### src/rtl/store_buffer_pkg.sv
// store_buffer_pkg: shared entry layout and word-index slice for the store buffer and DM.
package store_buffer_pkg;
  localparam int ADDR_W  = 32;
  localparam int DATA_W  = 32;
  localparam int PC_W    = 32;
  localparam int WIDX_HI = 11;
  localparam int WIDX_LO = 2;
  localparam int WIDX_W  = WIDX_HI - WIDX_LO + 1;
  typedef struct packed {
    logic [ADDR_W-1:0] addr;
    logic [DATA_W-1:0] wdata;
    logic [PC_W-1:0]   pc;
  } sb_entry_t;
  function automatic logic [WIDX_W-1:0] widx(input logic [ADDR_W-1:0] a);
    return a[WIDX_HI:WIDX_LO];
  endfunction
endpackage

### src/rtl/store_buffer_fwd_match.sv
// sb_fwd_match: finds the youngest valid entry whose word index equals the load's word index.
module sb_fwd_match
  import store_buffer_pkg::*;
#(
  parameter int DEPTH = 4,
  parameter int PTR_W = 2
) (
  input  logic [DEPTH-1:0]             vld_i,
  input  logic [DEPTH-1:0][WIDX_W-1:0] widx_i,
  input  logic [PTR_W-1:0]             rd_ptr_i,
  input  logic [WIDX_W-1:0]            ld_widx_i,
  output logic                         hit_o,
  output logic [PTR_W-1:0]             idx_o
);
  logic [PTR_W-1:0] slot;
  // Walk oldest to youngest so the last match seen is the youngest.
  always_comb begin
    hit_o = 1'b0;
    idx_o = '0;
    slot = '0;
    for (int k = 0; k < DEPTH; k++) begin
      slot = rd_ptr_i + PTR_W'(k);
      if (vld_i[slot] && widx_i[slot] == ld_widx_i) begin
        hit_o = 1'b1;
        idx_o = slot;
      end
    end
  end
endmodule

### src/rtl/store_buffer.sv
// store_buffer: word-store FIFO draining into DM, with youngest-match load forwarding.
module store_buffer
  import store_buffer_pkg::*;
#(
  parameter int DEPTH = 4,
  parameter int PTR_W = 2
) (
  input  logic        clk,
  input  logic        reset,
  input  logic        st_valid,
  input  logic [31:0] st_addr,
  input  logic [31:0] st_wdata,
  input  logic [31:0] st_pc,
  output logic        st_full,
  input  logic [31:0] ld_addr,
  output logic        ld_hit,
  output logic [31:0] ld_data,
  input  logic        dm_ready,
  output logic        dm_we,
  output logic [31:0] dm_addr,
  output logic [31:0] dm_wd,
  output logic [31:0] dm_pc,
  output logic        empty,
  output logic        overflow
);
  localparam int CW = PTR_W + 1;
  sb_entry_t ent_q [DEPTH];
  sb_entry_t head;
  logic [DEPTH-1:0] vld_q, vld_d;
  logic [PTR_W-1:0] rd_ptr_q, rd_ptr_d, wr_ptr_q, wr_ptr_d, hit_idx;
  logic [CW-1:0] count_q, count_d;
  logic overflow_q, overflow_d, push, pop;
  logic [DEPTH-1:0][WIDX_W-1:0] widx_v;
  logic unused_ld_bits;
  assign unused_ld_bits = ^{ld_addr[31:WIDX_HI+1], ld_addr[WIDX_LO-1:0]};
  assign empty = count_q == '0;
  assign st_full = count_q == CW'(DEPTH);
  assign pop = !empty && dm_ready;
  assign push = st_valid && (!st_full || pop);
  assign dm_we = pop;
  assign head = empty ? '0 : ent_q[rd_ptr_q];
  assign dm_addr = head.addr;
  assign dm_wd = head.wdata;
  assign dm_pc = head.pc;
  assign overflow = overflow_q;
  always_comb begin
    widx_v = '0;
    for (int i = 0; i < DEPTH; i++) widx_v[i] = widx(ent_q[i].addr);
  end
  sb_fwd_match #(.DEPTH(DEPTH), .PTR_W(PTR_W)) u_match (
    .vld_i    (vld_q),
    .widx_i   (widx_v),
    .rd_ptr_i (rd_ptr_q),
    .ld_widx_i(ld_addr[WIDX_HI:WIDX_LO]),
    .hit_o    (ld_hit),
    .idx_o    (hit_idx)
  );
  assign ld_data = ld_hit ? ent_q[hit_idx].wdata : '0;
  // On a full push+pop both pointers hit the same slot; the push must win the valid bit.
  always_comb begin
    rd_ptr_d = rd_ptr_q + PTR_W'(pop);
    wr_ptr_d = wr_ptr_q + PTR_W'(push);
    count_d = count_q + CW'(push) - CW'(pop);
    overflow_d = overflow_q | (st_valid & !push);
    vld_d = vld_q;
    if (pop) vld_d[rd_ptr_q] = 1'b0;
    if (push) vld_d[wr_ptr_q] = 1'b1;
  end
  always_ff @(posedge clk) begin
    if (reset) begin
      rd_ptr_q <= '0;
      wr_ptr_q <= '0;
      count_q <= '0;
      vld_q <= '0;
      overflow_q <= 1'b0;
    end else begin
      rd_ptr_q <= rd_ptr_d;
      wr_ptr_q <= wr_ptr_d;
      count_q <= count_d;
      vld_q <= vld_d;
      overflow_q <= overflow_d;
      if (push) ent_q[wr_ptr_q] <= '{addr: st_addr, wdata: st_wdata, pc: st_pc};
    end
  end
endmodule

### config.mk
export PLATFORM = ihp-sg13g2
export DESIGN_NAME = store_buffer
export DESIGN_NICKNAME = d
export VERILOG_FILES = /design/src/rtl/store_buffer_pkg.sv /design/src/rtl/store_buffer_fwd_match.sv /design/src/rtl/store_buffer.sv
export SDC_FILE = /design/constraint.sdc
export NUM_CORES = 1
export LEC_CHECK = 0
export BUFFER_PORTS_ARGS = -buffer_cell sg13g2_buf_2
export CAP_MARGIN = 15
export CORE_UTILIZATION = 55
export CTS_BUF_LIST = sg13g2_buf_4
export DETAILED_ROUTE_END_ITERATION = 10
export GPL_TIMING_DRIVEN = 1
export PLACE_DENSITY = 0.73
export SETUP_SLACK_MARGIN = 0.15
export SYNTH_ARGS = -nofsm -noshare
export SYNTH_HDL_FRONTEND = slang
export SYNTH_SLANG_ARGS = --single-unit
### constraint.sdc
create_clock -name clk -period 9.41 [get_ports clk]
set_clock_uncertainty 0.05 [all_clocks]
set_input_delay 2.823 -clock clk [delete_from_list [all_inputs] [get_ports clk]]
set_output_delay 2.823 -clock clk [all_outputs]
set_load 0.02 [all_outputs]
[Word level (Yosys, flattened, before mapping)]
Memories as Yosys holds them, arrays and structs flattened. A register that Yosys moved wholly into a read port is not among the register bits.
Index checks and enable logic that the tools add are counted.
Operators by class
  add/subtract/negate cells: 7
  $lt $le $gt $ge: 7
  equal/unequal tests: 5
  multiplexer cells: 36
  bitwise operators: 5
  reductions and logical operators: 13
Operators by type and width (count)
  $mux 96: 1
  $bmux 10 s2: 4
  $eq 10x10->1: 4
  $mux 10: 4
  $mux 32: 1
  $lt 2x3->1 const B: 5
  $mux 1: 13
  $mux 2: 5
  $bmux 1 s2: 4
  $logic_and 1x1->1: 8
  $mux 4: 2
  $add 2x1->2: 2
  $add 2x2->2 const B: 2
  $and 4x4->4: 1
  $demux 1 s2: 2
  $ge 2x1->1 const B: 2
  $not 4->4: 1
  $or 4x4->4: 1
  $add 3x1->3: 1
  $eq 3x3->1 const B: 1
  $logic_not 1->1: 3
  $logic_not 3->1: 1
  $sub 3x1->3: 1
  $add 2x1->2 const B: 1
  3 further kinds: 3
Word-level totals
  register bits: 12
  bits in writable memories: 384
  input bits: 132
  output and inout port bits: 133
  word-level logic and storage cells: 79
  memories: 1
Memory list
  ent_q: depth 4, bits a word 96, rd ports 6, clocked after memory_dff 1, write ports 1, RTL line store_buffer.sv:27  | sb_entry_t ent_q [DEPTH];

[Logic depth before layout (Yosys ltp)]
An unclocked memory read counts as a cell.
  word-level depth: 10
  mapped depth: 15
  depth with buffers taken out: 9

[Hierarchy]
From an unflattened synthesis, not the netlist that was laid out.
Second synthesis, totals
  cell total of the unflattened synthesis: 1427
  area, all modules: 38136.7 sq um
By module, submodules not included
  store_buffer: instances 1, cells each 1198, area each 34912.6 sq um
  sb_fwd_match: instances 1, cells each 229, area each 3224.0 sq um

[Worst setup path before layout]
Ideal clock, no wire load.
  kind: input to output
  start: input port ld_addr[3]
  end: output port ld_data[10]
  data arrival time: 4.373 ns
  data required time: 6.537 ns
  path slack: 2.164 ns
  stages on the path: 13
  path through: buf_1 > inv_2 > xnor2_1 > nor4_2 > nand2_1 > a221oi_1 > buf_2 > mux2_1 > a22oi_1 > buf_4 > buf_4 > o21ai_1 > or4_1
Between the ends
  word-level cells in the longest chain between the ends: 8
  elaborated cells on any way between the ends: 18
Ends and longest elaborated chain
  start: declaration: RTL line store_buffer.sv:15  | input logic [31:0] ld_addr,
  $eq 10x10->1: RTL line store_buffer_fwd_match.sv:23  | if (vld_i[slot] && widx_i[slot] == ld_widx_i) begin
  $logic_and 1x1->1: RTL line store_buffer_fwd_match.sv:23
  $mux 2 (4 in a row): RTL line store_buffer_fwd_match.sv:23
  $mem_v2 4x96
  $mux 32 (*): RTL line store_buffer.sv:58  | assign ld_data = ld_hit ? ent_q[hit_idx].wdata : '0;
  end: declaration: RTL line store_buffer.sv:17  | output logic [31:0] ld_data,
Every way passes the cells marked *; elsewhere a longest branch is shown, timed or not.

[Worst setup path in the final report]
  start: input port ld_addr[3]
  end: output port ld_data[9]
The elaborated chain is that of the path after synthesis.

==> out/qor.tcl <==
set qor(detailedRoute.firstIterationViolations) 774
set qor(gp_routability_congestion) 0.5296
set qor(cp.required_ns) 6.54
set qor(clock_tree.htree_level_count) 4
set qor(whs_path_depth) 1
set qor(leading_post_synthesis_cells_by_cell_area) {dfrbpq_1 (49%), mux2_1 (18%), mux4_1 (12%)}
set qor(yosysTopAreaCell) {dfrbpq_1}
set qor(synth.yosys.seq_area_share_pct) 48.83
set qor(wl_metal3_mm) 32.59
set qor(post_drt_via_cell_ratio) 5.883
set qor(worst_slew_pin_slew_ns) 1.209
set qor(final-setup-viol-count) 0
set qor(dr.pass1.iters) 5
set qor(violations) {fanout limit}
set qor(synth-main-ff-cell) {dfrbpq_1}
set qor(design.die.area_um2) 92270
set qor(metal4_wire_length_mm) 1.745
set qor(clock_path_buffers) 3
set qor(clk_root_buffer_cell) {buf_4}
set qor(placedInstanceArea_um2) 44170
set qor(max_slew_margin_pct) 51.80
set qor(totalPowerFinal_mw) 4.916
set qor(routed-via-count) 15048
set qor(die_h_um) 303.8
set qor(postRouteAntennaNets) 0
set qor(final-hold-violation-count) 0
set qor(cts.sink_count) 396
set qor(final_design_area_no_fill_um2) 45790
set qor(detail_route.drc_violations) 0
set qor(num_io_pins) 265
set qor(vdd_drop_max_mv) 2.631
set qor(tritoncts_buffer_count) 88
set qor(sort_of_element_at_the_start_of_the_critical_path) {primary input}
set qor(wl_metal2_mm) 41.08
set qor(fin_ws_ns) 0.9407
set qor(final.setup.tns_ns) 0
set qor(cts.repair.resized) 0
set qor(timing_max_transition_violations_final) 0
set qor(dp_hpwl_mm) 58.38
set qor(r2r_cells) 11
set qor(min-delay-path-class) {reg -> reg}
set qor(drv_cap) 0
set qor(cell_area_synth_um2) 39730
set qor(grt_max_degree) 17
set qor(synth.lib_cells_used.distinct) 34
set qor(clk_pin_slew_worst_paths_ns) 0.04
set qor(dieWidth_um) 303.8
set qor(instances_no_fill) 2558
set qor(initial_core_util_pct) 55.95
set qor(crit_path_max_incr_delay_ns) 0.78
set qor(critPathBufInv) 4
set qor(clock_tree_from_tritoncts) {built}
set qor(numPlacedInstances) 2427
set qor(synth_warnings) 1
set qor(via_count_of_the_first_global_routing_pass) 16311
set qor(antenna_cells) 0
set qor(fin_crit_ns) 8.469
set qor(globalRoute.totalOverflow) 0
set qor(number_of_antenna_violations_at_the_first_check_in_global_routing) 0
set qor(drv_fanout) 1
set qor(clkLatencyLatePin_ns) 0.45
set qor(cts_hold_buffers) 0
set qor(worstSetupPathType) {in -> out}
set qor(critPathMostFrequentCell) {buf_2}
set qor(worstReg2RegEnd) {ent_q[0][10]$_DFFE_PP_}
set qor(design.final.nets) 2649
set qor(avgSynthCellArea_um2) 22.37
set qor(coreArea_um2) 71000
set qor(worstReg2RegStart) {count_q[0]$_SDFF_PP0_}
set qor(setup.reg_to_reg.worst_slack_ns) 6.17
set qor(drt-wirelength-per-cell_um) 29.49
set qor(netlist_instances) 1776
set qor(hold_slack_ns) 0.2702
set qor(postSynthRegisterBits) 396
set qor(yosysTopAreaCellShare_pct) 48.83
set qor(post-cts-setup-buffers) 0
set qor(globalRouteTotalUtil_pct) 10.63
set qor(grt_setup_unrepaired) {false}
set qor(worst_path_max_delay_cell) {a221oi_1}
set qor(drive_gt1_share_pct) 15.29
set qor(holdPathEnd) {ent_q[3][18]$_DFFE_PP_}
set qor(power_per_standard_cell_area_nw_per_um2) 107.4
set qor(critical_path_peak_fanout) 8
set qor(critical_path_arrival_ns) 5.60
set qor(final_clock_period_utilization_by_the_worst_path_pct) 90.00
set qor(portBuffers) 242
set qor(worst_setup_path_end_kind) {output port}
set qor(fmax_mhz) 118.1
set qor(std_cell_rows) 70
set qor(grt_first_pass_wirelength_mm) 117.2
set qor(cp_cell_sequence) {buf_2 -> inv_2 -> xnor2_1 -> nor4_2 -> nand2_1 -> a221oi_1 -> nor3_2 -> a221oi_1 -> buf_2 -> nor3_1 -> or4_1 -> buf_2}
set qor(static-leakage-power_nw) 1851
set qor(post-place-ws_ns) 0.9638
set qor(post_layout_utilization_of_the_core_pct) 64.49
set qor(min-delay-start) {ent_q[3][18]$_DFFE_PP_}
set qor(layout_area_overhead_pct) 15.26
set qor(outcome) {finished with violations}
set qor(critPathTopFamily) {compound AO/OA/AOI/OAI gates}
set qor(routed_wl_mm) 75.43
set qor(tap_cells) 0
flip-flops by register name, summed over array words and instances (netlist names):
signal	flops
overflow	1
vld_q	4
ent_q	384
count_q	3
wr_ptr_q	2
rd_ptr_q	2
worst reg2reg max path: stages (launching register included):
cell and delay, ns:
dfrbpq_1 0.27, nor2_1 0.10, nand2_1 0.05, inv_1 0.07, nand2_1 0.09, nand2_1 0.12, nor4_1 0.93, buf_1 0.39
buf_1 0.25, buf_1 0.27, buf_1 0.30, mux2_1 0.24
Yosys cell counts, types with 13 or more instances:
| master | instances |
|---|---|
| mux2_1 | 402 |
| dfrbpq_1 | 396 |
| inv_1 | 140 |
| mux4_1 | 125 |
| buf_1 | 84 |
| nand2_1 | 80 |
| nor3_1 | 73 |
| o21ai_1 | 72 |
| nor2b_1 | 70 |
| nor2_1 | 55 |
| buf_2 | 39 |
| xnor2_1 | 34 |
| or4_1 | 33 |
| nor3_2 | 32 |
| buf_4 | 18 |
| xor2_1 | 15 |
| nand2b_1 | 13 |
power by group:
group | switching (mW) | internal [mW]
combinational | 0.423 | 0.586
clock | 0.417 | 0.391
sequential | 0.197 | 2.90
cell families after synthesis:
family                 count (synthesis)  share of synthesized area (%)
multiplexers                         530                          30.50
AND/OR/NAND/NOR                      399                          9.710
flip-flops                           396                          48.83
buffers and inverters                302                          6.700
AO/OA/AOI/OAI                         99                          2.447
XOR/XNOR                              49                          1.790
other                                  1                        0.01827
layout make-up:
cell class                 instances  area (um2)
clock inverter                    34       206.8
multi-input combinational       1077       17660
clock buffer                      97        1408
timing repair buffer             417        3473
fill                            3348       25210
inverter                         141       769.3
tie                              396        2874
sequential                       396       19400
how the worst max path moves through the flow:
stage / start / end / cells after the start
3_5_place_dp: ld_addr[3] / ld_data[3] / 13
4_1_cts: ld_addr[3] / ld_data[3] / 13
5_1_grt: ld_addr[3] / ld_data[2] / 13
6_report: ld_addr[3] / ld_data[9] / 12
2_1_floorplan: ld_addr[3] / ld_data[10] / 13
3_3_place_gp: ld_addr[3] / ld_data[2] / 13
placed cells by master (no fill, tap or decap), types with 32 or more instances in the layout:
cell | Yosys | routed
nor3_2 | 32 | 32
tiehi | 1 | 396
dfrbpq_1 | 396 | 396
buf_1 | 84 | 171
mux2_1 | 402 | 402
nor3_1 | 73 | 73
buf_4 | 18 | 97
inv_1 | 140 | 166
nor2_1 | 55 | 55
nor2b_1 | 70 | 70
nand2_1 | 80 | 80
mux4_1 | 125 | 125
or4_1 | 33 | 33
o21ai_1 | 72 | 72
xnor2_1 | 34 | 34
buf_2 | 39 | 246
layer usage:
layer	up-vias	global-route usage, %	share of wire (%)
Metal4	2	0.02304	2.3
Metal1	7880	-	-
Metal5	-	0	0.027
Metal2	6893	26.99	54
Metal3	273	16.54	43
Note: power is estimated with default switching activity, not from simulation.
